`src/rtl/seg_display_arbiter_if.sv`:
```
// Bus between the hex-digit requesters and the seg_display_arbiter.
// The requester side (master) drives req/data; the arbiter (slave) drives the rest.
interface seg_display_arbiter_if;
    logic [3:0]  req;
    logic [15:0] data;
    logic [7:0]  seg;
    logic [3:0]  gnt;
    logic [3:0]  done;
    logic [1:0]  owner;
    logic        busy;

    modport master (
        output req, data,
        input  seg, gnt, done, owner, busy
    );

    modport slave (
        input  req, data,
        output seg, gnt, done, owner, busy
    );
endinterface

```
`src/rtl/seg_display_arbiter.sv`:
```
// Round-robin arbiter that shares one 7-segment digit among four requesters.
// Each grant shows the winner's latched hex nibble for DWELL cycles, then one
// blank cycle, then one dash cycle before the next grant can start.
//
// state | meaning
// ------+--------------------------------------------------------------
// IDLE  | dash shown, looking for the next requester in rotation order
// SHOW  | owner's latched nibble shown; dwell counter runs down to 0
// GAP   | blank digit for one cycle between grants
module seg_display_arbiter #(
    parameter int DWELL = 4
) (
    input  logic                  clk_2,
    input  logic                  reset,
    seg_display_arbiter_if.slave  bus
);
    localparam int NREQ = 4;

    localparam logic [1:0] ST_IDLE = 2'd0;
    localparam logic [1:0] ST_SHOW = 2'd1;
    localparam logic [1:0] ST_GAP  = 2'd2;

    localparam logic [7:0] DWELL_M1 = 8'(DWELL - 1);

    logic [1:0] state;
    logic [1:0] ptr;
    logic [1:0] owner;
    logic [7:0] cnt;
    logic [3:0] nib;

    logic [1:0] pick;
    logic [1:0] idx;
    logic       found;

    logic [7:0] seg_c;
    logic [3:0] gnt_c;
    logic [3:0] done_c;

    function automatic logic [6:0] hex7(input logic [3:0] n);
        case (n)
            4'h0: hex7 = 7'h3F;
            4'h1: hex7 = 7'h06;
            4'h2: hex7 = 7'h5B;
            4'h3: hex7 = 7'h4F;
            4'h4: hex7 = 7'h66;
            4'h5: hex7 = 7'h6D;
            4'h6: hex7 = 7'h7D;
            4'h7: hex7 = 7'h07;
            4'h8: hex7 = 7'h7F;
            4'h9: hex7 = 7'h6F;
            4'hA: hex7 = 7'h77;
            4'hB: hex7 = 7'h7C;
            4'hC: hex7 = 7'h39;
            4'hD: hex7 = 7'h5E;
            4'hE: hex7 = 7'h79;
            default: hex7 = 7'h71;
        endcase
    endfunction

    // First active requester searching from ptr upward, wrapping mod 4.
    always_comb begin
        pick  = ptr;
        idx   = ptr;
        found = 1'b0;
        for (int i = 0; i < NREQ; i++) begin
            idx = ptr + 2'(i);
            if (!found && bus.req[idx]) begin
                found = 1'b1;
                pick  = idx;
            end
        end
    end

    // State, rotation pointer, owner, dwell down-counter and latched nibble.
    always_ff @(posedge clk_2) begin
        if (reset) begin
            state <= ST_IDLE;
            ptr   <= 2'd0;
            owner <= 2'd0;
            cnt   <= 8'd0;
            nib   <= 4'd0;
        end else begin
            case (state)
                ST_IDLE: begin
                    if (found) begin
                        state <= ST_SHOW;
                        owner <= pick;
                        nib   <= bus.data[{pick, 2'b00} +: 4];
                        cnt   <= DWELL_M1;
                    end
                end
                ST_SHOW: begin
                    // A dropped request ends the grant early, exactly like terminal count.
                    if (!bus.req[owner] || cnt == 8'd0) begin
                        state <= ST_GAP;
                        ptr   <= owner + 2'd1;
                    end else begin
                        cnt <= cnt - 8'd1;
                    end
                end
                ST_GAP: begin
                    state <= ST_IDLE;
                end
                default: begin
                    state <= ST_IDLE;
                end
            endcase
        end
    end

    // Display, grant and completion outputs decoded from the current state.
    always_comb begin
        seg_c  = 8'h40;
        gnt_c  = 4'b0000;
        done_c = 4'b0000;
        case (state)
            ST_SHOW: begin
                seg_c = {1'b0, hex7(nib)};
                gnt_c = 4'b0001 << owner;
                // A grant cut by reset on its final cycle must not report completion.
                if (cnt == 8'd0 && bus.req[owner] && !reset) begin
                    done_c = 4'b0001 << owner;
                end
            end
            ST_GAP: begin
                seg_c = 8'h00;
            end
            default: begin
                seg_c = 8'h40;
            end
        endcase
    end

    assign bus.seg   = seg_c;
    assign bus.gnt   = gnt_c;
    assign bus.done  = done_c;
    assign bus.owner = owner;
    assign bus.busy  = (state != ST_IDLE);
endmodule

```
`src/flat_wrapper.sv`:
```
// flat-port wrapper written by rule: the top's interface ports become plain ports
module seg_display_arbiter_flat 
#(
    parameter int DWELL = 4
)
  (clk_2, reset, bus_req, bus_data, bus_seg, bus_gnt, bus_done, bus_owner, bus_busy);
  seg_display_arbiter_if bus_i ();
  input  logic clk_2;
  input  logic reset;
  input wire logic [$bits(bus_i.req)-1:0] bus_req;
  input wire logic [$bits(bus_i.data)-1:0] bus_data;
  output wire logic [$bits(bus_i.seg)-1:0] bus_seg;
  output wire logic [$bits(bus_i.gnt)-1:0] bus_gnt;
  output wire logic [$bits(bus_i.done)-1:0] bus_done;
  output wire logic [$bits(bus_i.owner)-1:0] bus_owner;
  output wire logic [$bits(bus_i.busy)-1:0] bus_busy;
  assign bus_i.req = bus_req;
  assign bus_i.data = bus_data;
  assign bus_seg = bus_i.seg;
  assign bus_gnt = bus_i.gnt;
  assign bus_done = bus_i.done;
  assign bus_owner = bus_i.owner;
  assign bus_busy = bus_i.busy;
  seg_display_arbiter #(.DWELL(DWELL)) u_core (.clk_2(clk_2), .reset(reset), .bus(bus_i));
endmodule
```
`config.mk`:
```
export PLATFORM = asap7
export DESIGN_NAME = seg_display_arbiter_flat
export DESIGN_NICKNAME = d
export VERILOG_FILES = /design/src/rtl/seg_display_arbiter_if.sv /design/src/rtl/seg_display_arbiter.sv /design/src/flat_wrapper.sv
export SDC_FILE = /design/constraint.sdc
export NUM_CORES = 1
export LEC_CHECK = 0
export BUFFER_PORTS_ARGS = -buffer_cell BUFx2_ASAP7_75t_R
export CORE_ASPECT_RATIO = 1.2
export CORE_MARGIN = 2
export CORE_UTILIZATION = 51
export CORNER = TC
export DETAILED_ROUTE_END_ITERATION = 10
export PLACE_DENSITY = 0.81
export SLEW_MARGIN = 20
export SYNTH_ARGS = -nofsm -noshare
export SYNTH_HDL_FRONTEND = slang
export SYNTH_SLANG_ARGS = --single-unit
```
`constraint.sdc`:
```
# times in ps, capacitances in fF
create_clock -name clk_2 -period 320 [get_ports clk_2]
set_clock_uncertainty 5 [all_clocks]
set_input_delay 32 -clock clk_2 [delete_from_list [all_inputs] [get_ports clk_2]]
set_output_delay 32 -clock clk_2 [all_outputs]
set_load 2 [all_outputs]
```
# Yosys cells after proc, flatten, opt, wreduce, memory -nomap -nowiden
# Memories as Yosys holds them, arrays and structs flattened. A register that Yosys moved wholly into a read port is not among the register bits.
# Cells that the tools add are included.
[classes]
n_addsub = 5
magnitude_cmp = 5
n_eq_ne = 5
shift = 2
n_mux = 29
n_reduce_logical = 19
[ops]
columns = ["op", "count"]
rows = [
  ["two-way mux 4 bit", 5],
  ["two-way mux 8 bit", 2],
  ["case mux 8 bit (2 select lines)", 1],
  ["indexed part select 16 x 5 -> 4 bit", 1],
  ["< comparator 2 x 3 -> 1 bit (second input constant)", 5],
  ["case mux 7 bit (2 select lines)", 1],
  ["binary-select mux 1 bit (select 2 bit)", 5],
  ["two-way mux 2 bit", 5],
  ["two-way mux 1 bit", 9],
  ["zero test 8 bit", 1],
  ["subtractor 8 x 1 -> 8 bit (second input constant)", 1],
  ["AND reduction 2 bit", 3],
  ["logical AND 1 bit", 5],
  ["zero test 1 bit", 5],
  ["adder 2 x 1 -> 2 bit (second input constant)", 2],
  ["adder 2 bit (second input constant)", 2],
  ["!= test 2 x 1 -> 1 bit (second input constant)", 2],
  ["case mux 2 bit (2 select lines)", 1],
  ["nonzero test 2 bit", 2],
  ["<< shifter 1 x 2 -> 4 bit (first input constant)", 1],
  ["AND reduction 3 bit", 1],
  ["equality test 2 x 1 -> 1 bit (second input constant)", 1],
  ["equality test 2 bit (second input constant)", 1],
  ["zero test 2 bit", 1],
  ["2 further kinds", 2],
]
[word_totals]
regBits = 18
romBits = 112
input_bits = 22
output_inout_bits = 19
wordCells = 71
mem_count = 1
[memory_table]
columns = ["name", "words", "word_bits", "read_ports", "rd_ports_with_merged_regs", "write_ports", "line", "rtl"]
rows = [
  ["(no name shown)", 16, 7, 1, 1, 0, "seg_display_arbiter.sv:40", "case (n)"],
]

# Longest topological paths before layout
# Gate-level depths: netlist of the first run.
[logic_depth]
word_depth = 15
ltp_mapped = 10
ltp_nobuf = 9

# Least setup slack after synthesis of the first run
# No wires, ideal clock.
[synth_timing]
path_type = "flip-flop to flip-flop"
startpoint = "reg u_core.ptr[1]"
endpoint = "reg with a tool-made name"
setup_ps = 5.7
arrival_time_ps = 362.4
required_time_ps = 309.3
setup_slack_ps = -53.1
path_stages_with_launch = 11
path_buffers = 2
synth_period_minus_slack_ps = 373.1
path_cell_list = "DFFHQNx1 > BUFx2 > NAND2x1 > OA211x2 > OA21x2 > OA211x2 > OR4x1 > BUFx6f > OA211x2 > AO221x1 > OA21x2"
[synth_lines]
columns = ["element", "line", "rtl"]
rows = [
  ["start: declaration", "seg_display_arbiter.sv:26", "logic [1:0] ptr;"],
  ["start signal: assignment", "seg_display_arbiter.sv:96", "ptr <= owner + 2'd1;"],
]

==> out/metrics.yaml, run 1 <==
run_status:
  outcome: "finished with violations"
  violations: "setup timing"
final_layout:
  drive_gt1_share_pct: 51.4
  synthToLayoutAreaGrowth_pct: 35.6
  fillers: 275
  final_net_count: 348
  n_antenna_cell: 0
  fin_cells: 383
  design_area_um2: 37.5
logic_synthesis:
  syn-cell-area_um2: 27.6
  synth_top_cell_area_share_pct: 26.4
  synth_warnings: 1
  synth_nets: 255
  synth_seq_area_share_pct: 26.4
  yosys-top-cells-area: "DFFHQNx1, AND2x2, NAND2x1"
  ys_seq_elements: 25
  synth_top_cell_by_area: "DFFHQNx1"
  syn_avg_cell_area_um2: 0.119
  synthCells: 233
  ys_types: 31
sta:
  fmax_mhz: 2810
  final-max-slew-violation-count: 0
  rsz0062_at_grt: "yes"
  setup_viol: 11
  min_period_over_period_pct: 111
  hold_viol: 0
  worst_pin_slew_ps: 59.1
  max_slew_margin_pct: 81.5
  min_period_ps: 355
  fin_ws_ps: -35.3
  fin_setup_tns_ps: -251
critical_path:
  cp_max_fo: 4
  reg2reg_from: "u_core.ptr[1]"
  r2r_cells: 9
  crit_path_start: "u_core.ptr[1]"
  cp.required_ps: 355
  slowest_delay_ps: 72
  cp_cell_sequence: "OR3x1, OA211x2, OA21x2, OA211x2, OR4x1, BUFx3, OAI21x1, AO221x1, OA21x2"
  r2r_slack_ps: -35
  cp_slowest_cell: "DFFHQNx1"
  arrival_ps: 390
  path_class: "flop to flop"
  critPathLaunchType: "flop"
  end_kind: "flop"
detailed_routing:
  drc: 0
  wl_per_cell_um: 1.61
  antenna_left: 0
  dr.first_iter.drc_count: 45
  num_vias: 2399
  wirelength_um: 615
  first_pass_iters: 4
  avgViaCountPerCell: 6.26
power:
  p_per_area_nw_per_um2: 14000
  power_uw: 524
  cellLeakagePower_uw: 0.0336
  ir_drop_v: 0.00299
worst_hold_path:
  min_from: "reset"
  hp-class: "input port to flop"
grt:
  grt_overflow_total: 0
  grt_pass1_vias: 2316
  use_m2_pct: 11.2
  grt_max_degree: 14
  grtUsagem3_pct: 13.6
  grt_busiest_layer: "M3"
  grt_usage_pct: 5.95
  grt_pass1_wl_um: 1040
  use_m4_pct: 2.13
cts:
  cts_buffers: 3
  cts.clk_slew.worst_paths_ps: 45
  cts_root_buffer: "BUFx2"
  cts_buffer_depth: 2
  cts_tree: "done"
  clock_sinks: 25
  cts-htree-levels: 1
  clk_latency_ps: 52
placement:
  place_ws_ps: -34.2
  dp_hpwl_um: 524
  portBuffers: 39
  placed_cell_area_um2: 36.5
  dp_cells: 372
  gp_congestion: 0.549
floorplan:
  dieArea_um2: 129
  die_x_um: 10.7
  dieHeight_um: 12.1
  core_area_um2: 52.0
  initial_core_util_pct: 53.1
  pin_count: 41
  num_rows: 29
run:
  cap_viol_max_count: 0
kinds of logic (layout without fill, tap and decap cells):
family | count (synthesis) | count (layout) | synth area share (%)
compound gates | 72 | 72 | 31.7
simple gates | 98 | 98 | 33.0
other cells | 1 | 1 | 0.158
flops | 25 | 25 | 26.4
buf+inv | 35 | 127 | 7.65
xor+xnor | 2 | 2 | 1.16
power breakdown:
| group | total, µW | switching, µW | internal [µW] |
|---|---|---|---|
| logic | 332 | 153 | 179 |
| registers | 151 | 16.1 | 135 |
| clock network | 41.4 | 28.6 | 12.8 |
| total | 524 | 198 | 326 |
worst min path at each step:
stage / slack (ps) / endpoint / cells past startpoint
after floorplan: 53 / u_core.cnt[4] / 2
after global placement: 54 / u_core.cnt[7] / 2
after detailed placement: 57 / u_core.cnt[7] / 2
after CTS: 11 / u_core.bus.owner[1] / 3
after global routing: 11 / u_core.bus.owner[1] / 3
final: 12 / u_core.bus.owner[1] / 3
critical path, delay by kind of cell (launching register included):
family | cells | cell delay, ps
AO/OA/AOI/OAI | 6 | 162
AND/OR/NAND/NOR | 2 | 76
flip-flops | 1 | 72
buffers and inverters | 1 | 27
stage by stage:
step	util, %	hold WS (ps)
after global routing	72.0	11.5
final	72.0	11.6
after floorplan	-	52.6
after detailed placement	70.1	57.3
after CTS	72.0	10.8
after global placement	70.1	54.1
layer usage:
layer | routed length [µm] | part of all wire, % | vias to the layer above
M7 | 0 | 0 | -
M6 | 0 | 0 | 0
M5 | 14 | 2.3 | 0
M4 | 54 | 8.8 | 24
M3 | 335 | 54 | 109
M2 | 211 | 34 | 1251
M1 | - | - | 1015
what timing repair did:
item / in CTS / in global routing
hold buffers: 2 / 0
gates resized for setup: 7 / 1
hold endpoints to repair: 3 / 0
setup buffers: 5 / 0
pin swaps: 12 / 1
setup endpoints to repair: 11 / 11
area by class of cell:
cell class | instances | area [µm²] | area share, %
tie cells | 1 | 0.0437 | 0.117
multi-input cells | 172 | 18.4 | 49.1
well taps | 58 | 1.69 | 4.52
flip-flops and latches | 25 | 7.29 | 19.5
repair buffers | 101 | 8.70 | 23.2
inverters | 22 | 1.04 | 2.76
clock buffers | 4 | 0.292 | 0.779
placed cells by master (no fill, tap or decap), types with 2 or more instances in the layout:
cell | synthesis | layout
INVx2 | 1 | 3
AOI22x1 | 3 | 3
OR4x1 | 5 | 5
OA211x2 | 14 | 14
OA21x2 | 10 | 10
AND3x1 | 18 | 17
AOI221x1 | 5 | 5
AND2x2 | 21 | 21
AO21x1 | 14 | 14
AOI211x1 | 2 | 2
AND4x1 | 2 | 2
NAND2x1 | 20 | 20
AO32x1 | 2 | 2
OR3x1 | 13 | 12
BUFx6f | 2 | 7
DFFHQNx1 | 25 | 25
NOR2x1 | 12 | 12
BUFx2 | 10 | 41
OAI21x1 | 3 | 3
INVx1 | 21 | 18
AOI21x1 | 9 | 9
BUFx3 | 0 | 57
AO221x1 | 7 | 7
OR2x2 | 4 | 4
XNOR2x2 | 2 | 2
cells in the mapped netlist:
library cell / instances
OR3x1: 13
AND3x1: 18
AND2x2: 21
NAND2x1: 20
NAND3x2: 1
TIELOx1: 1
OR2x2: 4
BUFx2: 10
AOI221x1: 5
AO221x1: 7
AO22x1: 2
OA21x2: 10
AOI22x1: 3
OAI21x1: 3
NOR3x2: 1
INVx2: 1
AND5x1: 1
DFFHQNx1: 25
AOI211x1: 2
NOR2x1: 12
INVx1: 21
XNOR2x2: 2
AOI21x1: 9
BUFx6f: 2
BUFx4f: 1
OA211x2: 14
OA22x2: 1
AO21x1: 14
AO32x1: 2
AND4x1: 2
OR4x1: 5
(Power assumes the default switching activity.)
==> inputs of run 2 (changes only) <==
--- a/config.mk
+++ b/config.mk
@@ -8,10 +8,11 @@
 export BUFFER_PORTS_ARGS = -buffer_cell BUFx2_ASAP7_75t_R
 export CORE_ASPECT_RATIO = 1.2
 export CORE_MARGIN = 2
-export CORE_UTILIZATION = 51
+export CORE_UTILIZATION = 55
 export CORNER = TC
 export DETAILED_ROUTE_END_ITERATION = 10
-export PLACE_DENSITY = 0.81
+export PLACE_DENSITY = 0.83
+export RECOVER_POWER = 50
 export SLEW_MARGIN = 20
 export SYNTH_ARGS = -nofsm -noshare
 export SYNTH_HDL_FRONTEND = slang
==> constraint.sdc (replaced) <==
# times in ps, capacitances in fF
create_clock -name clk_2 -period 400 [get_ports clk_2]
set_clock_uncertainty 5 [all_clocks]
set_input_delay 40 -clock clk_2 [delete_from_list [all_inputs] [get_ports clk_2]]
set_output_delay 40 -clock clk_2 [all_outputs]
set_load 2 [all_outputs]
==> run 2 against run 1 <==
The run now ends clean. Global-route usage is 0.51 points lower. Worst setup slack better by 50 ps. Cell area down 14%. Maximum frequency shrank 7.8%. Cell count is 13% lower. Routed wire length fell by 11%. Sequential share of layout area is 3.1 points higher. Critical path depth is 2 higher. Combinational power shrank 38%.
==> out/metrics.yaml, run 2 (synthesized netlist as in run 1, its figures left out) <==
sta:
  setup_viol: 0
  min_period_over_period_pct: 96.3
  final-max-slew-violation-count: 0
  hold_viol: 0
  worst_pin_slew_ps: 83.3
  fin_setup_tns_ps: 0
  whs_ps: 7.32
  min_period_ps: 385
  max_slew_margin_pct: 74.0
  rsz0062_at_grt: "no"
  fmax_mhz: 2600
placement:
  dp_cells: 328
  gp_congestion: 0.542
  dp_hpwl_um: 465
  portBuffers: 39
detailed_routing:
  first_pass_iters: 4
  wirelength_um: 550
  drc: 0
  avgViaCountPerCell: 6.49
  antenna_left: 0
  dr.first_iter.drc_count: 23
  num_vias: 2155
  wl_per_cell_um: 1.66
critical_path:
  path_depth: 11
  reg2reg_from: "u_core.ptr[1]"
  cp_slowest_cell: "DFFHQNx1"
  cp_cell_sequence: "BUFx3, NAND2x1, OA211x2, BUFx3, NOR3x2, OA211x2, OR4x1, BUFx3, OAI21x1, AO221x1, OA21x2"
  end_kind: "flop"
  slowest_delay_ps: 68
  r2r_slack_ps: 15
  cp_max_fo: 8
  worst-path-buf-inv: 3
  path_class: "flop to flop"
  cp.required_ps: 434
  critPathLaunchType: "flop"
  crit_path_frequent_cell: "BUFx3"
  r2r_cells: 11
  path_delay_family: "compound AO/OA/AOI/OAI gates"
  arrival_ps: 420
grt:
  grt_usage_pct: 5.44
  grt_max_degree: 14
  grt_overflow_total: 0
  grt_pass1_vias: 2096
  grt_pass1_wl_um: 918
cts:
  hold_buffers: 0
  cts_root_buffer: "BUFx2"
  cts.clk_slew.worst_paths_ps: 45
  cts-htree-levels: 1
  cts_setup_buffers: 0
  cts_buffer_depth: 2
  cts_buffers: 3
  ctsResizeCount: 0
  cts_tree: "done"
  clock_sinks: 25
  clk_latency_ps: 52
floorplan:
  core_area_um2: 48.2
  initial_core_util_pct: 57.4
  dieArea_um2: 123
  die_x_um: 10.5
  dieHeight_um: 11.8
  num_rows: 28
  pin_count: 41
final_layout:
  final_net_count: 299
  mostFrequentLayoutCell: "BUFx2"
  mostFrequentLayoutCells: "BUFx2, DFFHQNx1, INVx1, AND2x2, NAND2x1"
  fin_cells: 332
  drive_gt1_share_pct: 40.2
  fillers: 268
  synthToLayoutAreaGrowth_pct: 17.2
  n_antenna_cell: 0
run:
  cap_viol_max_count: 0
worst_hold_path:
  whs_path_depth: 2
  min_from: "reset"
  hp-class: "input port to flop"
  hold_end: "u_core.cnt[4]"
run_status:
  outcome: "finished, final reports clean"
power:
  p_per_area_nw_per_um2: 11200
  ir_drop_v: 0.00243
  cellLeakagePower_uw: 0.0258
run 2: cell count changes in the layout (fill, tap and decap cells not counted), moves of 2 or more:
cell	delta
BUFx2	+4
BUFx3	-46
BUFx6f	-7
INVx1	+3
INVx2	-2
run 2: power by group:
group          switching [µW]  internal (µW)
Sequential               15.2            108
Combinational             108           98.2
Clock                    22.0           10.3
run 2: per-stage QoR:
stage	worst slack, ps	cell area (µm²)	util, %	total power (µW)
global route	8.33	32.4	67.2	375
global placement	29.8	32.1	66.6	332
finish	14.7	32.4	67.2	361
detailed placement	24.2	32.1	66.6	333
CTS	19.2	32.4	67.3	362
floorplan	26.9	27.6	-	293
run 2: worst max path at each step:
stage,start,to
6_report,u_core.ptr[1],flop
5_1_grt,u_core.ptr[1],flop
4_1_cts,u_core.ptr[1],flop
3_5_place_dp,u_core.ptr[1],flop
3_3_place_gp,u_core.ptr[1],flop
2_1_floorplan,u_core.ptr[1],flop
run 2: area by class of cell:
class | instances | area [µm²] | share of cell area (%)
Clock buffer | 4 | 0.292 | 0.901
Sequential cell | 25 | 7.29 | 22.5
Tie cell | 1 | 0.0437 | 0.135
Multi-Input combinational cell | 172 | 18.2 | 56.2
Inverter | 22 | 0.977 | 3.02
Timing Repair Buffer | 52 | 3.95 | 12.2
Tap cell | 56 | 1.63 | 5.05
run 2: metal layers:
layer  wire, µm  share of wire, %  GRT usage, %  vias to the layer above
M7            0                 0             0                        -
M6            0                 0             0                        0
M5           12               2.2          1.38                        0
M4           47               8.5          1.85                       21
M3          295                54          12.6                      100
M2          194                35          10.2                     1117
M1            -                 -             -                      917
==> inputs of run 3 (changes only) <==
--- a/config.mk
+++ b/config.mk
@@ -11,7 +11,7 @@
 export CORE_UTILIZATION = 55
 export CORNER = TC
 export DETAILED_ROUTE_END_ITERATION = 10
-export PLACE_DENSITY = 0.83
+export PLACE_DENSITY_LB_ADDON = 0.08
 export RECOVER_POWER = 50
 export SLEW_MARGIN = 20
 export SYNTH_ARGS = -nofsm -noshare
==> run 3 against run 2 <==
Global-route usage is essentially flat. Critical path depth down 2. Critical path type unchanged. Core utilization grew 0.060 points. Largest power group unchanged. Largest cell class unchanged.
==> out/metrics.yaml, run 3 (synthesized netlist as in run 1, its figures left out) <==
placement:
  placed_cell_area_um2: 32.0
  gp_congestion: 0.524
  portBuffers: 39
  dp_hpwl_um: 452
floorplan:
  pin_count: 41
  core_area_um2: 48.2
  dieArea_um2: 123
  num_rows: 28
  die_x_um: 10.5
  dieHeight_um: 11.8
  initial_core_util_pct: 57.4
grt:
  grt_overflow_total: 0
  grt_pass1_wl_um: 903
  grt_max_degree: 14
  grt_pass1_vias: 1973
  grt_usage_pct: 5.41
sta:
  min_period_over_period_pct: 97.0
  setup_viol: 0
  hold_viol: 0
  fin_setup_tns_ps: 0
  worst_pin_slew_ps: 86.2
  final-max-slew-violation-count: 0
  min_period_ps: 388
  rsz0062_at_grt: "no"
  max_slew_margin_pct: 73.1
  fmax_mhz: 2580
power:
  p_per_area_nw_per_um2: 11100
  ir_drop_v: 0.00243
  cellLeakagePower_uw: 0.0259
detailed_routing:
  antenna_left: 0
  num_vias: 2222
  avgViaCountPerCell: 6.69
  wl_per_cell_um: 1.64
  drc: 0
  first_pass_iters: 2
  wirelength_um: 543
  dr.first_iter.drc_count: 53
final_layout:
  mostFrequentLayoutCell: "BUFx2"
  n_antenna_cell: 0
  final_net_count: 299
  mostFrequentLayoutCells: "BUFx2, DFFHQNx1, INVx1, AND2x2, NAND2x1"
  synthToLayoutAreaGrowth_pct: 17.3
  design_area_um2: 32.4
  fillers: 286
  drive_gt1_share_pct: 40.2
cts:
  cts_setup_buffers: 0
  ctsResizeCount: 0
  cts_tree: "done"
  clock_sinks: 25
  cts_root_buffer: "BUFx2"
  cts_buffer_depth: 2
  cts.clk_slew.worst_paths_ps: 43
  hold_buffers: 0
  cts-htree-levels: 1
  cts_buffers: 3
  clk_latency_ps: 51
critical_path:
  path_class: "flop to flop"
  end_kind: "flop"
  cp.required_ps: 434
  cp_max_fo: 7
  critPathLaunchType: "flop"
  arrival_ps: 422
run:
  cap_viol_max_count: 0
worst_hold_path:
  hp-class: "input port to flop"
run_status:
  outcome: "finished, final reports clean"
==> run 3: power breakdown <==
group          total [µW]  switching [µW]  internal (µW)
sequential            124            16.6            108
clock                32.1            21.9           10.3
combinational         205             106           98.6
total                 361             145            217
==> run 3: cell type report <==
class	instances	area (µm²)	share of cell area, %
Tap cell	56	1.63	5.04
Timing Repair Buffer	52	3.98	12.3
Tie cell	1	0.0437	0.135
Clock buffer	4	0.292	0.900
Multi-Input combinational cell	172	18.2	56.1
Sequential cell	25	7.29	22.5
Inverter	22	0.977	3.02
==> run 3: routing by layer <==
layer	vias to the layer above	part of all wire [%]	wire length [µm]	track usage, %
M7	-	0	0	0
M1	917	-	-	-
M2	1164	39	211	11.6
M6	0	0	0	0
M4	24	8.8	48	1.98
M3	117	49	266	11.3
M5	0	3.1	17	1.21
==> run 3: critical path, cell delays in order, from the launching register on <==
cell	delay [ps]
DFFHQNx1	73
OR3x1	34
OA211x2	47
OA21x2	29
OA211x2	39
OR4x1	57
BUFx3	30
OAI21x1	10
AO221x1	31
OA21x2	21
==> run 3: final timing paths <==
kind / startpoint / endpoint / slack [ps] / depth (start not counted)
min: reset / u_core.cnt[2] / 8 / 2
min reg2reg: u_core.cnt[7] / u_core.cnt[7] / 53 / 2
max: u_core.ptr[1] / flop / 12 / 9
max reg2reg: u_core.ptr[1] / flop / 12 / 9
==> run 3: metrics by stage <==
stage / hold WS (ps) / util, % / setup slack, ps / instances / total power, µW
after floorplan: 53.1 / - / 26.9 / 233 / 293
after global placement: 54.6 / 66.5 / 17.8 / 327 / 332
after detailed placement: 55.4 / 66.5 / 15.9 / 327 / 333
after CTS: 7.38 / 67.1 / 13.1 / 331 / 362
after global routing: 8.07 / 67.3 / 2.42 / 332 / 377
final: 7.66 / 67.3 / 11.9 / 332 / 361
